This run uses the ASAP7 PDK with modified .lib files. The gates' delay, capacitance and power values were changed, so the results differ from those of the original ASAP7. The other PDK files (.lef, .gds, wire RC) are unchanged.

$ cat src/rtl/pwd_stream_pkg.sv
// Shared types and defaults for the password character stream.
// Imported by the transmitter and by the checker side of the datapath.
package pwd_stream_pkg;

  localparam int unsigned PWD_CHAR_W  = 8;
  localparam int unsigned PWD_MAX_LEN = 16;

  typedef logic [PWD_CHAR_W-1:0] char_t;

  typedef enum logic [1:0] {
    StIdle,
    StSend,
    StDone
  } state_e;

endpackage

$ cat src/rtl/password_stream_tx_if.sv
// Valid/ready character stream with an end-of-password flag.
interface password_stream_tx_if #(
  parameter int unsigned CHAR_W = 8
) ();

  logic              out_valid;
  logic [CHAR_W-1:0] out_data;
  logic              out_last;
  logic              out_ready;

  modport master (
    output out_valid,
    output out_data,
    output out_last,
    input  out_ready
  );

  modport slave (
    input  out_valid,
    input  out_data,
    input  out_last,
    output out_ready
  );

endinterface

$ cat src/rtl/pwd_char_buffer.sv
// Character store: synchronous write port, asynchronous read port.
// Contents are deliberately not reset; only the pointers around it are.
module pwd_char_buffer #(
  parameter int unsigned Depth = 16,
  parameter int unsigned Width = 8
) (
  input  logic                     clk,
  input  logic                     we,
  input  logic [$clog2(Depth)-1:0] waddr,
  input  logic [Width-1:0]         wdata,
  input  logic [$clog2(Depth)-1:0] raddr,
  output logic [Width-1:0]         rdata
);

  logic [Width-1:0] mem [Depth];

  always_ff @(posedge clk) begin
    if (we) begin
      mem[waddr] <= wdata;
    end
  end

  assign rdata = mem[raddr];

endmodule

$ cat src/rtl/password_stream_tx.sv
// Buffers a password one character at a time, then streams it out on command
// as valid/ready beats with out_last on the final character.
module password_stream_tx
  import pwd_stream_pkg::*;
#(
  parameter int unsigned MAX_LEN = PWD_MAX_LEN,
  parameter int unsigned CHAR_W  = PWD_CHAR_W
) (
  input  logic                         clk,
  input  logic                         rst_n,
  input  logic                         wr_en,
  input  logic [CHAR_W-1:0]            wr_data,
  input  logic                         start,
  output logic                         busy,
  output logic                         done,
  output logic [$clog2(MAX_LEN+1)-1:0] len,
  output logic                         err_overflow,
  output logic                         err_busy,
  password_stream_tx_if.master         out_if
);

  localparam int unsigned LW = $clog2(MAX_LEN + 1);
  localparam int unsigned PW = $clog2(MAX_LEN);

  state_e          state_q;
  logic [LW-1:0]   len_q;
  logic [PW-1:0]   rd_ptr_q;
  logic            err_overflow_q;
  logic            err_busy_q;

  logic            is_idle;
  logic            is_send;
  logic            has_room;
  logic            wr_ok;
  logic            last_beat;
  logic [CHAR_W-1:0] rdata;

  assign is_idle   = (state_q == StIdle);
  assign is_send   = (state_q == StSend);
  assign has_room  = (len_q < LW'(MAX_LEN));
  assign wr_ok     = is_idle && wr_en && has_room;
  assign last_beat = is_send && (LW'(rd_ptr_q) == (len_q - LW'(1)));

  pwd_char_buffer #(
    .Depth (MAX_LEN),
    .Width (CHAR_W)
  ) u_buffer (
    .clk   (clk),
    .we    (wr_ok),
    .waddr (len_q[PW-1:0]),
    .wdata (wr_data),
    .raddr (rd_ptr_q),
    .rdata (rdata)
  );

  always_ff @(posedge clk or negedge rst_n) begin
    if (!rst_n) begin
      state_q        <= StIdle;
      len_q          <= '0;
      rd_ptr_q       <= '0;
      err_overflow_q <= 1'b0;
      err_busy_q     <= 1'b0;
    end else begin
      unique case (state_q)
        StIdle: begin
          if (wr_ok) begin
            len_q <= len_q + LW'(1);
          end
          if (start) begin
            err_overflow_q <= 1'b0;
            err_busy_q     <= 1'b0;
            rd_ptr_q       <= '0;
            // A write landing on the start edge is part of the password.
            state_q        <= ((len_q == '0) && !wr_ok) ? StDone : StSend;
          end
          // A dropped write on the start edge is still reported.
          if (wr_en && !has_room) begin
            err_overflow_q <= 1'b1;
          end
        end
        StSend: begin
          if (out_if.out_ready) begin
            if (last_beat) begin
              state_q <= StDone;
            end else begin
              rd_ptr_q <= rd_ptr_q + PW'(1);
            end
          end
          if (wr_en || start) begin
            err_busy_q <= 1'b1;
          end
        end
        StDone: begin
          len_q   <= '0;
          state_q <= StIdle;
          if (wr_en || start) begin
            err_busy_q <= 1'b1;
          end
        end
        default: state_q <= StIdle;
      endcase
    end
  end

  assign busy         = !is_idle;
  assign done         = (state_q == StDone);
  assign len          = len_q;
  assign err_overflow = err_overflow_q;
  assign err_busy     = err_busy_q;

  assign out_if.out_valid = is_send;
  assign out_if.out_data  = is_send ? rdata : '0;
  assign out_if.out_last  = last_beat;

endmodule

$ cat src/flat_wrapper.sv
// flat-port wrapper written by rule: the top's interface ports become plain ports
module password_stream_tx_flat import pwd_stream_pkg::*;
#(
  parameter int unsigned MAX_LEN = PWD_MAX_LEN,
  parameter int unsigned CHAR_W  = PWD_CHAR_W
)
  (clk, rst_n, wr_en, wr_data, start, busy, done, len, err_overflow, err_busy, out_if_out_valid, out_if_out_data, out_if_out_last, out_if_out_ready);
  password_stream_tx_if #(.CHAR_W(CHAR_W)) out_if_i ();
  input  logic clk;
  input  logic rst_n;
  input  logic wr_en;
  input  logic [CHAR_W-1:0] wr_data;
  input  logic start;
  output logic busy;
  output logic done;
  output logic [$clog2(MAX_LEN+1)-1:0] len;
  output logic err_overflow;
  output logic err_busy;
  output wire logic [$bits(out_if_i.out_valid)-1:0] out_if_out_valid;
  output wire logic [$bits(out_if_i.out_data)-1:0] out_if_out_data;
  output wire logic [$bits(out_if_i.out_last)-1:0] out_if_out_last;
  input wire logic [$bits(out_if_i.out_ready)-1:0] out_if_out_ready;
  assign out_if_out_valid = out_if_i.out_valid;
  assign out_if_out_data = out_if_i.out_data;
  assign out_if_out_last = out_if_i.out_last;
  assign out_if_i.out_ready = out_if_out_ready;
  password_stream_tx #(.MAX_LEN(MAX_LEN), .CHAR_W(CHAR_W)) u_core (.clk(clk), .rst_n(rst_n), .wr_en(wr_en), .wr_data(wr_data), .start(start), .busy(busy), .done(done), .len(len), .err_overflow(err_overflow), .err_busy(err_busy), .out_if(out_if_i));
endmodule
$ cat config.mk
export PLATFORM = asap7
export DESIGN_NAME = password_stream_tx_flat
export DESIGN_NICKNAME = d
export VERILOG_FILES = /design/src/rtl/pwd_stream_pkg.sv /design/src/rtl/password_stream_tx_if.sv /design/src/rtl/pwd_char_buffer.sv /design/src/rtl/password_stream_tx.sv /design/src/flat_wrapper.sv
export SDC_FILE = /design/constraint.sdc
export NUM_CORES = 1
export LEC_CHECK = 0
export ABC_AREA = 1
export BUFFER_PORTS_ARGS = -buffer_cell BUFx2_ASAP7_75t_R
export CORE_ASPECT_RATIO = 2
export CORE_UTILIZATION = 45
export CORNER = TC
export DETAILED_ROUTE_END_ITERATION = 10
export GPL_ROUTABILITY_DRIVEN = 0
export PLACE_DENSITY = 0.72
export SYNTH_ARGS = -nofsm -noshare
export SYNTH_HDL_FRONTEND = slang
export SYNTH_SLANG_ARGS = --single-unit
export TC_NLDM_LIB_FILES = /design/modified/asap7sc7p5t_AO_RVT_TT_nldm_211120.lib /design/modified/asap7sc7p5t_INVBUF_RVT_TT_nldm_220122.lib /design/modified/asap7sc7p5t_OA_RVT_TT_nldm_211120.lib /design/modified/asap7sc7p5t_SIMPLE_RVT_TT_nldm_211120.lib /design/modified/asap7sc7p5t_SEQ_RVT_TT_nldm_220123.lib
$ cat constraint.sdc
# times in ps, capacitances in fF
create_clock -name clk -period 418 [get_ports clk]
set_input_delay 125.4 -clock clk [delete_from_list [all_inputs] [get_ports clk]]
set_output_delay 125.4 -clock clk [all_outputs]
set_load 1 [all_outputs]
$ cat asap7_excerpts/config.mk
# Some lines of asap7/config.mk
# A value set with ?= is a default, which the design's own settings replace.
export DONT_USE_CELLS          = *x1p*_ASAP7* *xp*_ASAP7*
export DONT_USE_CELLS          += SDF* ICG*
export IO_PLACER_H             ?= M4
export IO_PLACER_V             ?= M5
export PLACE_DENSITY ?= 0.60
export MIN_ROUTING_LAYER       ?= M2
export MIN_CLK_ROUTING_LAYER   ?= M4
export MAX_ROUTING_LAYER       ?= M7
$ cat asap7_excerpts/tech.lef
# Some lines of asap7/lef/asap7_tech_1x_201209.lef
LAYER M1
  TYPE ROUTING ;
  DIRECTION VERTICAL ;
  PITCH 0.036 ;
  WIDTH 0.018 ;
END M1
LAYER M2
  TYPE ROUTING ;
  DIRECTION HORIZONTAL ;
  WIDTH 0.018 ;
  PITCH 0.045 0.036 ;
END M2
LAYER M3
  TYPE ROUTING ;
  DIRECTION VERTICAL ;
  PITCH 0.036 ;
  WIDTH 0.018 ;
END M3
LAYER M4
  TYPE ROUTING ;
  DIRECTION HORIZONTAL ;
  PITCH 0.048 ;
  WIDTH 0.024 ;
END M4
LAYER M5
  TYPE ROUTING ;
  DIRECTION VERTICAL ;
  PITCH 0.048 ;
  WIDTH 0.024 ;
END M5
LAYER M6
  TYPE ROUTING ;
  DIRECTION HORIZONTAL ;
  PITCH 0.064 ;
  WIDTH 0.032 ;
END M6
LAYER M7
  TYPE ROUTING ;
  DIRECTION VERTICAL ;
  PITCH 0.064 ;
  WIDTH 0.032 ;
  TYPE ROUTING ;
  DIRECTION VERTICAL ;
END M7
# Some lines of asap7/lef/asap7sc7p5t_28_R_1x_220121a.lef
SITE asap7sc7p5t
  CLASS CORE ;
  SIZE 0.054 BY 0.270 ;
END asap7sc7p5t
$ cat asap7_excerpts/setRC.tcl
# Some lines of asap7/setRC.tcl
# kohm/um and fF/um, for estimates until the routed wires are extracted.
set_layer_rc -layer M2 -resistance 4.62311E-02 -capacitance 1.84542E-01
set_layer_rc -layer M3 -resistance 3.63251E-02 -capacitance 1.53955E-01
set_layer_rc -layer M4 -resistance 2.03083E-02 -capacitance 1.89434E-01
set_layer_rc -layer M5 -resistance 1.93005E-02 -capacitance 1.71593E-01
set_layer_rc -layer M6 -resistance 1.18619E-02 -capacitance 1.76146E-01
set_layer_rc -layer M7 -resistance 1.25311E-02 -capacitance 1.47030E-01
set_wire_rc -signal -resistance 3.23151E-02 -capacitance 1.73323E-01
set_wire_rc -clock -resistance 5.13971E-02 -capacitance 1.44549E-01
$ cat asap7_excerpts/modified/cells.lib
/* modified .lib: these are not the original PDK's values */
/* An excerpt, not the whole library; the values are the modified ones that the flow read. Cells:
   for some kinds of gate, the type with the most total area after synthesis (run 1). Some cells of
   the worst setup path after synthesis (run 1) are included. Delay tables are given for some arcs
   of that path, cut to the rows and columns near its slews and loads. The other tables are samples,
   cut to their first index points. All files have the units and conditions of the first. Everything
   else is left out. */
/* /design/modified/asap7sc7p5t_AO_RVT_TT_nldm_211120.lib (modified) */
library (asap7sc7p5t_AO_RVT_TT_nldm_211120) {
  delay_model : table_lookup;
  capacitive_load_unit (1,ff);
  leakage_power_unit : "1pW";
  time_unit : "1ps";
  voltage_unit : "1V";
  nom_voltage : 0.7;
  lu_table_template (delay_template_7x7_x1) {
    variable_1 : input_net_transition;
    variable_2 : total_output_net_capacitance;
  }
  power_lut_template (power_template_7x7_x1) {
    variable_1 : input_transition_time;
    variable_2 : total_output_net_capacitance;
  }
  cell (AO21x1_ASAP7_75t_R) {
    area : 0.08748;
    leakage_power () {
      value : 158.946;
    }
    pin (Y) {
      direction : output;
      function : "(A1 * A2) + (B)";
      internal_power () {
        related_pin : "B";
        when : "(!A1 * !A2)";
        rise_power (power_template_7x7_x1) {
          index_1 ("5, 10, 20");
          index_2 ("0.72, 1.44, 2.88");
          values ( \
            "0.0778254, 0.080947, 0.0835026", \
            "0.0746222, 0.0775675, 0.0802171", \
            "0.0714837, 0.073966, 0.0773095" \
          );
        }
      }
    }
    pin (A1) {
      direction : input;
      capacitance : 0.489302;
    }
    pin (A2) {
      direction : input;
      capacitance : 0.501618;
    }
    pin (B) {
      direction : input;
      capacitance : 0.502249;
    }
  }
  cell (AOI21x1_ASAP7_75t_R) {
    area : 0.11664;
    pin (Y) {
      direction : output;
      function : "(!A1 * !B) + (!A2 * !B)";
      timing () {
        related_pin : "A2";
        timing_sense : negative_unate;
        timing_type : combinational;
        cell_fall (delay_template_7x7_x1) {
          index_1 ("20, 40");
          index_2 ("0.72, 1.44, 2.88");
          values ( \
            "13.0482, 15.9001, 21.064", \
            "16.5182, 19.9675, 25.9809" \
          );
        }
      }
    }
    pin (A1) {
      direction : input;
      capacitance : 0.979018;
    }
    pin (A2) {
      direction : input;
      capacitance : 0.847694;
    }
    pin (B) {
      direction : input;
      capacitance : 0.998246;
    }
  }
}
/* /design/modified/asap7sc7p5t_INVBUF_RVT_TT_nldm_220122.lib (modified) */
library (asap7sc7p5t_INVBUF_RVT_TT_nldm_211120) {
  lu_table_template (delay_template_7x7_x1) {
    variable_1 : input_net_transition;
    variable_2 : total_output_net_capacitance;
  }
  cell (BUFx2_ASAP7_75t_R) {
    area : 0.0729;
    leakage_power () {
      value : 312.416;
    }
    pin (Y) {
      direction : output;
      function : "A";
      timing () {
        related_pin : "A";
        timing_sense : positive_unate;
        timing_type : combinational;
        cell_fall (delay_template_7x7_x1) {
          index_1 ("20, 40, 80");
          index_2 ("2.88, 5.76");
          values ( \
            "24.1372, 28.814", \
            "30.0794, 34.8351", \
            "38.2902, 43.2907" \
          );
        }
      }
    }
    pin (A) {
      direction : input;
      capacitance : 0.534279;
    }
  }
  cell (INVx1_ASAP7_75t_R) {
    area : 0.04374;
    leakage_power () {
      value : 63.4369;
    }
    pin (Y) {
      direction : output;
      function : "!A";
      timing () {
        related_pin : "A";
        timing_sense : negative_unate;
        timing_type : combinational;
        cell_rise (delay_template_7x7_x1) {
          index_1 ("10, 20, 40");
          index_2 ("2.88, 5.76, 11.52");
          values ( \
            "22.1605, 36.7846, 65.8451", \
            "27.0907, 41.5456, 70.4535", \
            "36.1422, 51.1512, 80.0166" \
          );
        }
      }
    }
    pin (A) {
      direction : input;
      capacitance : 0.607529;
    }
  }
}
/* /design/modified/asap7sc7p5t_OA_RVT_TT_nldm_211120.lib (modified) */
library (asap7sc7p5t_OA_RVT_TT_nldm_211120) {
  lu_table_template (delay_template_7x7_x1) {
    variable_1 : input_net_transition;
    variable_2 : total_output_net_capacitance;
  }
  cell (OA21x2_ASAP7_75t_R) {
    area : 0.10206;
    leakage_power () {
      value : 229.39;
    }
    pin (Y) {
      direction : output;
      function : "(A1 * B) + (A2 * B)";
    }
    pin (A1) {
      direction : input;
      capacitance : 0.571325;
    }
    pin (A2) {
      direction : input;
      capacitance : 0.602438;
    }
    pin (B) {
      direction : input;
      capacitance : 0.589834;
    }
  }
  cell (OAI21x1_ASAP7_75t_R) {
    area : 0.11664;
    pin (Y) {
      direction : output;
      function : "(!A1 * !A2) + (!B)";
      timing () {
        related_pin : "A2";
        timing_sense : negative_unate;
        timing_type : combinational;
        cell_fall (delay_template_7x7_x1) {
          index_1 ("40, 80, 160");
          index_2 ("0.72, 1.44, 2.88");
          values ( \
            "18.1401, 21.8473, 28.3484", \
            "23.0946, 28.0558, 36.2281", \
            "29.2431, 35.8637, 47.0139" \
          );
        }
      }
    }
    pin (A1) {
      direction : input;
      capacitance : 1.14577;
    }
    pin (A2) {
      direction : input;
      capacitance : 0.981072;
    }
    pin (B) {
      direction : input;
      capacitance : 1.28821;
    }
  }
}
/* /design/modified/asap7sc7p5t_SIMPLE_RVT_TT_nldm_211120.lib (modified) */
library (asap7sc7p5t_SIMPLE_RVT_TT_nldm_211120) {
  lu_table_template (delay_template_7x7_x1) {
    variable_1 : input_net_transition;
    variable_2 : total_output_net_capacitance;
  }
  power_lut_template (power_template_7x7_x1) {
    variable_1 : input_transition_time;
    variable_2 : total_output_net_capacitance;
  }
  cell (AND2x2_ASAP7_75t_R) {
    area : 0.08748;
    leakage_power () {
      value : 265.121;
    }
    pin (Y) {
      direction : output;
      function : "(A * B)";
      timing () {
        related_pin : "A";
        timing_sense : positive_unate;
        timing_type : combinational;
        cell_rise (delay_template_7x7_x1) {
          index_1 ("5, 10, 20");
          index_2 ("1.44, 2.88, 5.76");
          values ( \
            "25.3119, 29.9793, 38.0887", \
            "26.8897, 31.5431, 39.6836", \
            "29.8968, 34.5422, 42.662" \
          );
        }
      }
    }
    pin (A) {
      direction : input;
      capacitance : 0.439827;
    }
    pin (B) {
      direction : input;
      capacitance : 0.478953;
    }
  }
  cell (NAND2x1_ASAP7_75t_R) {
    area : 0.08748;
    leakage_power () {
      value : 122.256;
    }
    pin (Y) {
      direction : output;
      function : "(!A) + (!B)";
      internal_power () {
        related_pin : "B";
        rise_power (power_template_7x7_x1) {
          index_1 ("5, 10, 20");
          index_2 ("0.72, 1.44, 2.88");
          values ( \
            "0.106642, 0.110884, 0.11432", \
            "0.102447, 0.105771, 0.109615", \
            "0.0982965, 0.100825, 0.104656" \
          );
        }
      }
    }
    pin (A) {
      direction : input;
      capacitance : 0.712932;
    }
    pin (B) {
      direction : input;
      capacitance : 0.713038;
    }
  }
  cell (NAND3x1_ASAP7_75t_R) {
    area : 0.16038;
    pin (Y) {
      direction : output;
      function : "(!A) + (!B) + (!C)";
      timing () {
        related_pin : "B";
        timing_sense : negative_unate;
        timing_type : combinational;
        cell_rise (delay_template_7x7_x1) {
          index_1 ("5, 10, 20");
          index_2 ("0.72, 1.44, 2.88");
          values ( \
            "14.9113, 18.5328, 25.6159", \
            "16.8822, 20.5612, 27.6904", \
            "21.2249, 24.9224, 32.0107" \
          );
        }
      }
    }
    pin (A) {
      direction : input;
      capacitance : 0.931378;
    }
    pin (B) {
      direction : input;
      capacitance : 0.907438;
    }
    pin (C) {
      direction : input;
      capacitance : 0.86976;
    }
  }
  cell (NOR2x1_ASAP7_75t_R) {
    area : 0.08748;
    leakage_power () {
      value : 109.144;
    }
    pin (Y) {
      direction : output;
      function : "(!A * !B)";
      timing () {
        related_pin : "B";
        timing_sense : negative_unate;
        timing_type : combinational;
        cell_fall (delay_template_7x7_x1) {
          index_1 ("40, 80");
          index_2 ("0.72, 1.44");
          values ( \
            "17.8756, 22.902", \
            "23.6204, 30.3738" \
          );
        }
      }
    }
    pin (A) {
      direction : input;
      capacitance : 0.971319;
    }
    pin (B) {
      direction : input;
      capacitance : 0.986665;
    }
  }
  cell (OR3x1_ASAP7_75t_R) {
    area : 0.08748;
    leakage_power () {
      value : 226.221;
    }
    pin (Y) {
      direction : output;
      function : "(A) + (B) + (C)";
      timing () {
        related_pin : "C";
        timing_sense : positive_unate;
        timing_type : combinational;
        cell_fall (delay_template_7x7_x1) {
          index_1 ("5, 10, 20");
          index_2 ("0.72, 1.44");
          values ( \
            "42.2205, 47.6189", \
            "43.9017, 49.3329", \
            "47.0554, 52.479" \
          );
        }
      }
    }
    pin (A) {
      direction : input;
      capacitance : 0.485037;
    }
    pin (B) {
      direction : input;
      capacitance : 0.453511;
    }
    pin (C) {
      direction : input;
      capacitance : 0.453745;
    }
  }
  cell (TIEHIx1_ASAP7_75t_R) {
    area : 0.04374;
    leakage_power () {
      value : 1.27141;
    }
    pin (H) {
      direction : output;
      function : "1";
    }
  }
  cell (XOR2x2_ASAP7_75t_R) {
    area : 0.16038;
    leakage_power () {
      value : 447.482;
    }
    pin (Y) {
      direction : output;
      function : "(A * !B) + (!A * B)";
      timing () {
        related_pin : "A";
        timing_sense : positive_unate;
        timing_type : combinational;
        when : "!B";
        cell_rise (delay_template_7x7_x1) {
          index_1 ("5, 10, 20");
          index_2 ("1.44, 2.88, 5.76");
          values ( \
            "33.5961, 39.2939, 49.0588", \
            "35.3554, 41.0493, 50.8141", \
            "38.6176, 44.2849, 54.0157" \
          );
        }
      }
    }
    pin (A) {
      direction : input;
      capacitance : 0.773503;
    }
    pin (B) {
      direction : input;
      capacitance : 0.816506;
    }
  }
}
/* /design/modified/asap7sc7p5t_SEQ_RVT_TT_nldm_220123.lib (modified) */
library (asap7sc7p5t_SEQ_RVT_TT_nldm_220123) {
  lu_table_template (delay_template_7x7) {
    variable_1 : input_net_transition;
    variable_2 : total_output_net_capacitance;
  }
  power_lut_template (passive_power_template_7x1) {
    variable_1 : input_transition_time;
  }
  cell (DFFASRHQNx1_ASAP7_75t_R) {
    area : 0.37908;
    pin (QN) {
      direction : output;
      function : "IQN";
      timing () {
        related_pin : "CLK";
        timing_sense : non_unate;
        timing_type : rising_edge;
        cell_fall (delay_template_7x7) {
          index_1 ("5, 10, 20");
          index_2 ("2.88, 5.76");
          values ( \
            "54.445, 65.3227", \
            "55.8458, 66.7233", \
            "58.568, 69.4475" \
          );
        }
      }
    }
    pin (CLK) {
      direction : input;
      capacitance : 0.495302;
    }
    pin (D) {
      direction : input;
      capacitance : 0.600997;
    }
    pin (RESETN) {
      direction : input;
      capacitance : 0.791575;
    }
    pin (SETN) {
      direction : input;
      capacitance : 1.15501;
    }
    ff (IQN,IQNN) {
      clear : "!SETN";
      clocked_on : "CLK";
      next_state : "!D";
      preset : "!RESETN";
    }
  }
  cell (DFFHQNx1_ASAP7_75t_R) {
    area : 0.2916;
    leakage_power () {
      value : 443.392;
    }
    pin (QN) {
      direction : output;
      function : "IQN";
    }
    pin (CLK) {
      direction : input;
      capacitance : 0.507968;
      internal_power () {
        when : "(!D * !QN)";
        fall_power (passive_power_template_7x1) {
          index_1 ("5, 10");
          values ( \
            "0.407424, 0.404988" \
          );
        }
      }
    }
    pin (D) {
      direction : input;
      capacitance : 0.59794;
    }
    ff (IQN,IQNN) {
      clocked_on : "CLK";
      next_state : "!D";
    }
  }
}
The following results are with the modified .lib, not the original.
* Cells and area after synthesis (run 1), for the excerpt's cell types
** Cells by type
- DFFHQNx1 :: count 128, area 37.325 um^2
- AO21x1 :: count 121, area 10.585 um^2
- NAND2x1 :: count 103, area 9.010 um^2
- NOR2x1 :: count 92, area 8.048 um^2
- OA21x2 :: count 68, area 6.940 um^2
- DFFASRHQNx1 :: count 13, area 4.928 um^2
- INVx1 :: count 101, area 4.418 um^2
- NAND3x1 :: count 26, area 4.170 um^2
- AOI21x1 :: count 25, area 2.916 um^2
- BUFx2 :: count 33, area 2.406 um^2
- AND2x2 :: count 13, area 1.137 um^2
- OR3x1 :: count 13, area 1.137 um^2
- OAI21x1 :: count 6, area 0.700 um^2
- XOR2x2 :: count 1, area 0.160 um^2
- TIEHIx1 :: count 1, area 0.044 um^2
- types not in the excerpt (16) :: count 77, area 9.739 um^2
- total :: count 821, area 103.664 um^2

* Worst setup path after synthesis (run 1), arc by arc
OpenSTA, ideal clock, no wires.
** Start of the path
- Path kind :: flip-flop to output port
- Clock arrival at the launching flip-flop :: 0.0 ps
** Arcs
- DFFASRHQNx1 :: arc CLK->QN, edges rise->fall, slew at the input 0.0 ps, fanout 6, output load 4.15 fF, cell delay 57.9 ps
- INVx1 :: arc A->Y, edges fall->rise, slew at the input 37.5 ps, fanout 4, output load 3.04 fF, cell delay 35.8 ps
- NOR2x1 :: arc B->Y, edges rise->fall, slew at the input 44.2 ps, fanout 2, output load 1.07 fF, cell delay 21.0 ps
- BUFx2 :: arc A->Y, edges fall->fall, slew at the input 22.6 ps, fanout 10, output load 4.64 fF, cell delay 27.8 ps
- INVx1 :: arc A->Y, edges fall->rise, slew at the input 18.2 ps, fanout 5, output load 3.65 fF, cell delay 30.1 ps
- OAI21x1 :: arc A2->Y, edges rise->fall, slew at the input 45.1 ps, fanout 1, output load 0.45 fF, cell delay 17.3 ps
- OR3x1 :: arc C->Y, edges fall->fall, slew at the input 17.9 ps, fanout 1, output load 0.87 fF, cell delay 47.5 ps
- NAND3x1 :: arc B->Y, edges fall->rise, slew at the input 19.6 ps, fanout 1, output load 0.85 fF, cell delay 21.7 ps
- AOI21x1 :: arc A2->Y, edges rise->fall, slew at the input 28.9 ps, fanout 1, output load 1.00 fF, cell delay 15.8 ps
** At the end point
- Arrival time :: 274.9 ps
- Required time :: 292.6 ps
- Slack :: 17.7 ps

The following results are with the modified .lib, not the original.
==> out/qor.csv, run 1 <==
metric,value,unit
synth_top_area_share,36.0,%
seq_area_frac_synth,40.8,%
grt_pass1_wl,3.51,mm
vdd_drop_max,8520,uV
ys_ff_latch,141,
maxSlewHeadroom,55.9,%
ant_nets,0,
dieArea,299,um2
rsz0062_at_grt,true,
netlist_instances,821,
use_m4,2.06,%
clock_path_buffers,2,
min_path_cells,1,
dp.cells,1006,
setup_violations,9,
grt_pass1_vias,6503,
slew_viol_final,0,
cp_data_arrival_time,333,ps
ys_top_cells_by_area,"DFFHQNx1 (36%), AO21x1 (10%), NAND2x1 (8.7%), NOR2x1 (7.8%), OA21x2 (6.7%)",
via_per_inst,6.68,
worstPathRequired,293,ps
grt_use_total,9.60,%
final_core_util,53.0,%
grt_max_degree,31,
skew,5.64,ps
cts_max_level,4,
numCtsBuffers,17,
area_delta_synth_final,16.6,%
place_area,110,um2
clk_pin_slew,11,ps
drt-initial-drc-count,165,
ff2ff_path_depth,8,
synth_top_area_cell,DFFHQNx1,
drc,0,
mappedNetlistArea,104,um2
cts_hold_buf,0,
fmax,2180,MHz
layout_min_cycle_time,459,ps
die_w,12.7,um
use_m3,23.4,%
use_m2,17.9,%
fp.dieH,23.5,um
critPathLaunch,u_core.rd_ptr_q[0]$_DFFE_PN0P_,
vias,7064,
total_power,1.63,mW
synth.avg_cell_area,0.126,um2
nets,899,
place_hpwl,1.60,mm
postRouteWirelength,2.32,mm
tightest_slew,141,ps
rows,79,
r2r_setup_slack,76,ps
layout.cells.non_filler,1057,
yosysWarnings,1,
period_share,110,%
start_util,45.5,%
clock_sinks,141,
power_density,13500,nW/um2
detailedRoute.firstPassIterationCount,4,
grt_overflow_total,0,
hold_path_startpoint,u_core.len[4]$_DFFE_PN0P_,
worst_r2r_startpoint,u_core.state_q[1]$_DFFE_PN0P_,
portBuffers,31,
stdcell_area,121,um2
n_antenna_cell,0,
ios,32,
worstSetupPathType,reg2out,
root_buffer,BUFx8,
reg2reg_to,u_core.rd_ptr_q[1]$_DFFE_PN0P_,
post_drt_wl_per_cell,2.19,um
violations,setup timing,
min_path_type,reg2reg,
layout_setup_ws,-40.6,ps
worstSkewPairLatency,70,ps
tritoncts,built,
top_usage_layer,M3,
hold_slack,62.5,ps
worstSetupStartpointType,flip-flop,
hold_viol,0,
p_leak,195,nW
min_to,u_core.len[4]$_DFFE_PN0P_,
status,"complete, but fails checks",
synthDistinctLibCells,31,
cp_max_fo,8,
nFillCells,1165,
cap_violations,0,
cp-end-kind,output pin,
drive_above_1_share,27.8,%
core-area,228,um2
-- kinds of logic after synthesis --
kind of cell / count (synthesis) / synth area share (%)
xor+xnor: 1 / 0.155
other cells: 1 / 0.0422
flops: 141 / 40.8
buf+inv: 155 / 8.52
simple gates: 275 / 26.5
compound gates: 248 / 24.0
-- worst max-delay path by stage --
stage / to / slack [ps] / cells past startpoint
final: out_if_out_data[3] / -41 / 8
after global routing: out_if_out_data[5] / -51 / 8
after CTS: out_if_out_data[4] / -40 / 8
after detailed placement: out_if_out_data[4] / 8 / 8
after global placement: out_if_out_data[4] / 11 / 8
after floorplan: out_if_out_data[0] / 18 / 8
-- cell usage after synthesis, drive strengths merged --
library cell	count
TIEHI	1
OA21	68
OR3	13
DFFASRHQN	13
OAI21	6
AO21	129
INV	108
AOI21	25
OA211	1
AND3	7
NAND2	121
OR4	1
BUF	47
AO221	16
AOI221	1
XOR2	1
AOI22	1
AO32	1
NOR2	94
AND2	13
DFFHQN	128
NAND3	26
-- critical path, stage by stage (launching register included) --
cell and delay [ps]:
DFFASRHQNx1 52, INVx2 21, NOR2x2 27, BUFx4f 28, AO21x1 27, OR3x1 47
NAND3x1 20, AOI21x1 18, BUFx2 21
-- registers in the layout, summed over array words and instances, names as in the netlist --
name,cells
u_core.rd_ptr_q,4
u_core.len,5
u_core.u_buffer.mem,128
u_core.state_q,2
u_core.err_overflow,1
u_core.err_busy,1
-- cell usage in the layout, fill, tap and decap left out, drive strengths merged, types with 16 or more instances in the layout --
cell type / n
NOR2: 94
OA21: 68
AOI21: 25
NAND3: 26
DFFHQN: 128
AO221: 16
NAND2: 121
AO21: 129
INV: 116
BUF: 105
-- area by class of cell --
| class | count | area [um2] | share of cell area, % |
|---|---|---|---|
| inverters | 108 | 5.04 | 4.17 |
| repair buffers | 81 | 7.95 | 6.57 |
| well taps | 158 | 4.61 | 3.81 |
| multi-input cells | 524 | 53.1 | 43.9 |
| clock inverters | 8 | 0.671 | 0.555 |
| flip-flops and latches | 141 | 42.3 | 35.0 |
| tie cells | 13 | 0.569 | 0.470 |
| clock buffers | 24 | 6.72 | 5.56 |
-- what timing repair did --
item | CTS | global route
resized for setup | 33 | 8
endpoints found under the setup margin | 9 | 9
gates cloned | 3 | 1
pin swaps | 13 | 6
setup buffers | 16 | 0
-- per-stage QoR --
| step | worst slack [ps] | TNS (ps) |
|---|---|---|
| global placement | 11.1 | 0 |
| global route | -51.3 | -398 |
| detailed placement | 7.77 | 0 |
| floorplan | 17.7 | 0 |
| finish | -40.6 | -304 |
| CTS | -39.8 | -302 |
-- power breakdown --
group / leakage, nW / switching [mW] / internal (mW)
registers: 58.4 / 0.0639 / 0.452
logic: 112 / 0.442 / 0.277
clock network: 24.9 / 0.192 / 0.202
-- per-layer routing --
layer  wire length [um]  vias to the layer above  share of wire, %
M7                    0                        -                 0
M6                    0                        0                 0
M5                   43                        0               1.9
M4                  162                       38               7.0
M3                 1370                      341                59
M2                  743                     3917                32
M1                    -                     2768                 -
Note: power is estimated with default switching activity, not from simulation.
==> run 2: changes to the inputs <==
Settings changed: RECOVER_POWER set to 25.
The following results are with the modified .lib, not the original.
==> out/qor.csv, run 2 (synthesis gave the netlist of run 1 again) <==
metric,value,unit,change
status,"complete, but fails checks",,
violations,setup timing,,
worstPathRequired,293,ps,about the same
ant_nets,0,,unchanged
root_buffer,BUFx8,,
worstSetupStartpointType,flip-flop,,
clock_sinks,141,,unchanged
die_w,12.7,um,unchanged
hold_slack,60.1,ps,-2.41 ps
clk_pin_slew,11,ps,about the same
final_cell_mix,"DFFHQNx1 (128), AO21x1 (121), NAND2x1 (101)",,
vias,7038,,-0.37%
grt_overflow_total,0,,unchanged
cts_max_level,4,,unchanged
drive_above_1_share,27.5,%,-0.33 points
path_delay_family,simple AND/OR/NAND/NOR gates,,
grt_use_total,9.60,%,unchanged
worstSetupPathType,reg2out,,
start_util,45.5,%,unchanged
core-area,228,um2,unchanged
worstPathBufferInverterCount,3,,unchanged
clock_path_buffers,2,,unchanged
hold_path_startpoint,u_core.len[4]$_DFFE_PN0P_,,
dieArea,299,um2,unchanged
largest-register,u_core.u_buffer.mem,,
hold_viol,0,,unchanged
route.layer.m2.wl,740,um,-0.40%
grt_pass1_wl,3.51,mm,unchanged
place_hpwl,1.60,mm,unchanged
cp_max_fo,5,,-3
area_delta_synth_final,16.3,%,
layout_min_cycle_time,459,ps,+0.509 ps
nets,899,,unchanged
min_path_type,reg2reg,,
cp_data_arrival_time,334,ps,about the same
numCtsBuffers,17,,unchanged
p_leak,194,nW,-0.52%
period_share,110,%,+0.12 points
tightest_slew,140,ps,-0.999 ps
total_power,1.63,mW,-0.17%
power_density,13500,nW/um2,about the same
skew,6.07,ps,+0.431 ps
n_antenna_cell,0,,unchanged
maxSlewHeadroom,56.2,%,+0.31 points
vdd_drop_max,8530,uV,about the same
rsz0062_at_grt,true,,
tritoncts,built,,
layout_setup_ws,-41.1,ps,-0.509 ps
fp.dieH,23.5,um,unchanged
fmax,2180,MHz,-0.11%
path_cells,"INVx2, NOR2x2, BUFx3, AO21x1, OR3x1, NAND3x1, AOI21x1, BUFx2",,
pre_cts_ws,7.77,ps,unchanged
post_drt_wl_per_cell,2.19,um,about the same
wl_m3,1.37,mm,+0.22%
m4_length,163,um,+0.62%
detailedRoute.firstPassIterationCount,4,,unchanged
cap_violations,0,,unchanged
slowest_stage,DFFASRHQNx1,,
layout.cells.non_filler,1057,,unchanged
critPathLaunch,u_core.rd_ptr_q[0]$_DFFE_PN0P_,,
portBuffers,31,,unchanged
via_per_inst,6.66,,-0.37%
postRouteWirelength,2.32,mm,about the same
slew_viol_final,0,,unchanged
cp-end-kind,output pin,,
grt_max_degree,31,,unchanged
ios,32,,unchanged
worst_r2r_startpoint,u_core.state_q[0]$_DFFE_PN0P_,,
grt_pass1_vias,6503,,unchanged
layout_commonest_cell,DFFHQNx1,,
largest_reg_flops,128,,unchanged
rows,79,,unchanged
final_core_util,52.9,%,-0.12 points
setup_violations,9,,unchanged
dp.cells,1006,,unchanged
drt-initial-drc-count,152,,-7.9%
worstSkewPairLatency,71,ps,about the same
critPathMaxStageDelay,52,ps,about the same
drc,0,,unchanged
## run 2: what timing repair did
action | CTS | global route
hold endpoints to repair | 0 | 0
hold buffers | 0 | 0
setup endpoints to repair | 9 | 9
pin swaps | 13 | 6
gates cloned | 3 | 1
resized for setup | 33 | 8
setup buffers | 16 | 0
## run 2: per-stage QoR
stage | setup TNS [ps] | instance area, um2
2_1_floorplan | 0 | 104
3_3_place_gp | 0 | 110
3_5_place_dp | 0 | 110
4_1_cts | -302 | 120
5_1_grt | -398 | 121
6_report | -305 | 121
## run 2: final timing paths
path	to	slack, ps	cells after the start
setup / recovery	out_if_out_data[5]	-41	8
min in group asynchronous	u_core.state_q[1]$_DFFE_PN0P_	63	1
hold reg to reg	u_core.len[4]$_DFFE_PN0P_	60	1
hold / removal	u_core.len[4]$_DFFE_PN0P_	60	1
max in group asynchronous	u_core.len[1]$_DFFE_PN0P_	333	1
setup reg to reg	u_core.u_buffer.mem[13][6]$_DFFE_PP_	18	8
## run 2: area by class of cell
cell class / count / area, um2
Fill cell: 1169 / 107
Sequential cell: 141 / 42.3
Tap cell: 158 / 4.61
Tie cell: 13 / 0.569
Clock buffer: 24 / 6.72
Inverter: 108 / 4.99
Multi-Input combinational cell: 524 / 52.9
Timing Repair Buffer: 81 / 7.90
Clock inverter: 8 / 0.671
## run 2: worst register-to-register path: stages (launching register included)
cell	delay, ps
DFFASRHQNx1	59
NAND2x2	26
NOR2x2	18
NAND2x1	22
INVx1	50
AND3x1	81
NAND2x2	60
NAND2x1	35
OA21x2	34
## run 2: report_power, final
part,switching [mW],internal (mW),total [mW]
Sequential,0.0638,0.452,0.516
Clock,0.192,0.202,0.394
Combinational,0.441,0.276,0.717
Total,0.696,0.930,1.63
## run 2: routing by layer
metal / vias up / track usage (%) / part of all wire, %
M3: 322 / 23.4 / 59
M1: 2768 / - / -
M4: 31 / 2.06 / 7.0
M5: 0 / 2.49 / 1.9
M7: - / 0 / 0
M6: 0 / 0 / 0
M2: 3917 / 17.9 / 32
==> run 3: changes to the inputs <==
Settings changed: ABC_AREA 1 to not set.
The following results are with the modified .lib, not the original.
==> out/qor.csv, run 3 <==
metric,value,unit,change
netlist_instances,813,,-0.97%
area_delta_synth_final,12.7,%,
worstSkewPairLatency,77,ps,+6 ps
crit_path_end,out_if_out_data[6],,
reg2reg_to,u_core.rd_ptr_q[2]$_DFFE_PN0P_,,
drt-initial-drc-count,191,,+26%
largest_reg_flops,128,,unchanged
critPathLaunch,u_core.rd_ptr_q[0]$_DFFE_PN0P_,,
drc,0,,unchanged
synth_ff_type,DFFHQNx1,,
switchingPower,0.537,mW,-23%
ys_top_cells_by_area,"DFFHQNx1 (37%), AO21x1 (11%), NOR2x1 (10%), OA211x2 (7.8%), NAND2x1 (7.0%)",,
layout_setup_ws,-78.0,ps,-36.9 ps
r2r_setup_slack,53,ps,+35 ps
slowest_stage,OR3x1,,
layout_min_cycle_time,496,ps,+36.9 ps
hold_viol,0,,unchanged
grt_pass1_vias,6214,,-4.4%
p_leak,172,nW,-11%
nFillCells,1168,,-0.086%
ys_ff_latch,141,,unchanged
cp.depth,8,,unchanged
numCtsBuffers,17,,unchanged
vias,6815,,-3.2%
place_area,106,um2,-3.8%
die_w,12.6,um,-1.4%
cts_hold_buf,0,,unchanged
p_int,0.747,mW,-20%
yosysWarnings,1,,unchanged
grt_pass1_wl,3.19,mm,-9.0%
setup_violations,9,,unchanged
async_reset_ff_share,9.22,%,unchanged
synth.avg_cell_area,0.123,um2,-2.4%
start_util,46.0,%,+0.54 points
cp-end-kind,output pin,,
synth_top_area_cell,DFFHQNx1,,
synth_top_cells_by_count,"DFFHQNx1 (128), AO21x1 (127), NOR2x1 (115)",,
vdd_drop_max,3720,uV,-56%
worstSetupPathType,reg2out,,
worst_r2r_startpoint,u_core.rd_ptr_q[2]$_DFFE_PN0P_,,
ff2ff_path_depth,8,,unchanged
path_delay_family,simple AND/OR/NAND/NOR gates,,
rsz0062_at_grt,true,,
via_per_inst,6.71,,+0.74%
total_power,1.28,mW,-21%
maxSlewHeadroom,64.1,%,+7.9 points
skew,5.73,ps,-0.337 ps
fp.dieH,23.1,um,-1.6%
grt_max_degree,36,,+16%
largest-register,u_core.u_buffer.mem,,
grt_use_total,8.84,%,-0.76 points
n_antenna_cell,0,,unchanged
violations,setup timing,,
critPathMaxStageDelay,50,ps,-2 ps
nets,862,,-4.1%
postRouteWirelength,2.04,mm,-12%
synth_most_common_cell,DFFHQNx1,,
clock_sinks,141,,unchanged
cts_max_level,4,,unchanged
layout_commonest_cell,DFFHQNx1,,
pwr-share-seq,31.8,%,about the same
p_comb_share,42.5,%,-1.6 points
seq_area_frac_synth,42.2,%,+1.4 points
synth_top_area_share,37.3,%,+1.3 points
path_cells,"BUFx6f, BUFx12f, NAND2x1, OA211x2, OR3x1, AND3x1, OA21x2, BUFx2",,
stdcell_area,113,um2,-6.4%
ios,32,,unchanged
worstPathBufferInverterCount,3,,unchanged
portBuffers,31,,unchanged
final_cell_mix,"DFFHQNx1 (128), AO21x1 (127), NOR2x1 (115)",,
synthDistinctLibCells,31,,unchanged
ant_nets,0,,unchanged
status,"complete, but fails checks",,
clock_path_buffers,2,,unchanged
min_path_type,reg2reg,,
drive_above_1_share,26.3,%,-1.1 points
multi_input_area,49.6,um2,-6.3%
dieArea,290,um2,-3.0%
power_density,11400,nW/um2,-16%
clk_pin_slew,15,ps,+4 ps
worstPathRequired,293,ps,about the same
period_share,119,%,+8.8 points
register_area,42.3,um2,unchanged
switching_share,41.8,%,-0.99 points
core-area,218,um2,-4.5%
cap_violations,0,,unchanged
p_clk_share,25.6,%,+1.4 points
tightest_slew,115,ps,-25.2 ps
rows,77,,-2.5%
root_buffer,BUFx4,,
mappedNetlistArea,100,um2,-3.4%
slew_viol_final,0,,unchanged
tritoncts,built,,
place_hpwl,1.42,mm,-11%
cp_max_fo,27,,+22
detailedRoute.firstPassIterationCount,4,,unchanged
grt_overflow_total,0,,unchanged
fmax,2020,MHz,-7.4%
worstSetupStartpointType,flip-flop,,
cp_data_arrival_time,371,ps,+37 ps
post_drt_wl_per_cell,2.00,um,-8.5%
run 3: worst min path at each step:
stage	slack [ps]	from	endpoint	depth (start not counted)
final	51	u_core.err_overflow$_DFFE_PN0P_	u_core.err_overflow$_DFFE_PN0P_	1
after global routing	49	rst_n	u_core.len[4]$_DFFE_PN0P_	1
after CTS	51	u_core.err_overflow$_DFFE_PN0P_	u_core.err_overflow$_DFFE_PN0P_	1
after detailed placement	52	u_core.err_overflow$_DFFE_PN0P_	u_core.err_overflow$_DFFE_PN0P_	1
after global placement	51	u_core.err_overflow$_DFFE_PN0P_	u_core.err_overflow$_DFFE_PN0P_	1
after floorplan	49	u_core.err_overflow$_DFFE_PN0P_	u_core.err_overflow$_DFFE_PN0P_	1
run 3: area by class of cell:
cell class / count / share of cell area (%)
tie cells: 13 / 0.504
clock buffers: 20 / 4.15
inverters: 83 / 3.25
repair buffers: 69 / 5.67
well taps: 154 / 3.98
multi-input cells: 524 / 43.9
flip-flops and latches: 141 / 37.4
clock inverters: 12 / 1.12
run 3: repair_timing:
item                                    in CTS  in global routing
setup buffers                                2                  0
endpoints found under the setup margin       9                  9
pin swaps                                    2                  4
resized for setup                           10                  5
run 3: layer usage:
metal | share of wire [%] | wire [um] | vias to the layer above | GRT usage [%]
M1 | - | - | 2743 | -
M2 | 34 | 696 | 3755 | 16.6
M3 | 58 | 1180 | 280 | 20.9
M4 | 5.8 | 118 | 37 | 2.10
M5 | 2.1 | 42 | 0 | 2.72
M6 | 0 | 0 | 0 | 0
M7 | 0 | 0 | - | 0
run 3: metrics by stage:
step / worst slack [ps] / cells / utilization (%) / setup TNS, ps / hold slack, ps
floorplan: 11.4 / 825 / - / 0 / 49.3
global placement: 2.18 / 982 / 48.7 / 0 / 50.8
detailed placement: 0.596 / 982 / 48.7 / 0 / 51.7
CTS: -74.9 / 1016 / 51.8 / -652 / 51.3
global route: -88.2 / 1016 / 51.8 / -766 / 48.9
finish: -78.0 / 1016 / 51.8 / -656 / 51.3
run 3: cells by family after synthesis:
group / share of synthesized area, %
flops: 42.2
compound gates: 22.8
buf+inv: 8.54
xor+xnor: 1.16
other cells: 0.0437
simple gates: 25.3
run 3: power groups by stage:
stage | registers [mW] | logic [mW] | clock network (mW)
after global routing | 0.413 | 0.576 | 0.346
final | 0.409 | 0.546 | 0.329
after CTS | 0.409 | 0.544 | 0.333
after detailed placement | 0.416 | 0.528 | 0
after global placement | 0.415 | 0.526 | 0
after floorplan | 0.408 | 0.429 | 0
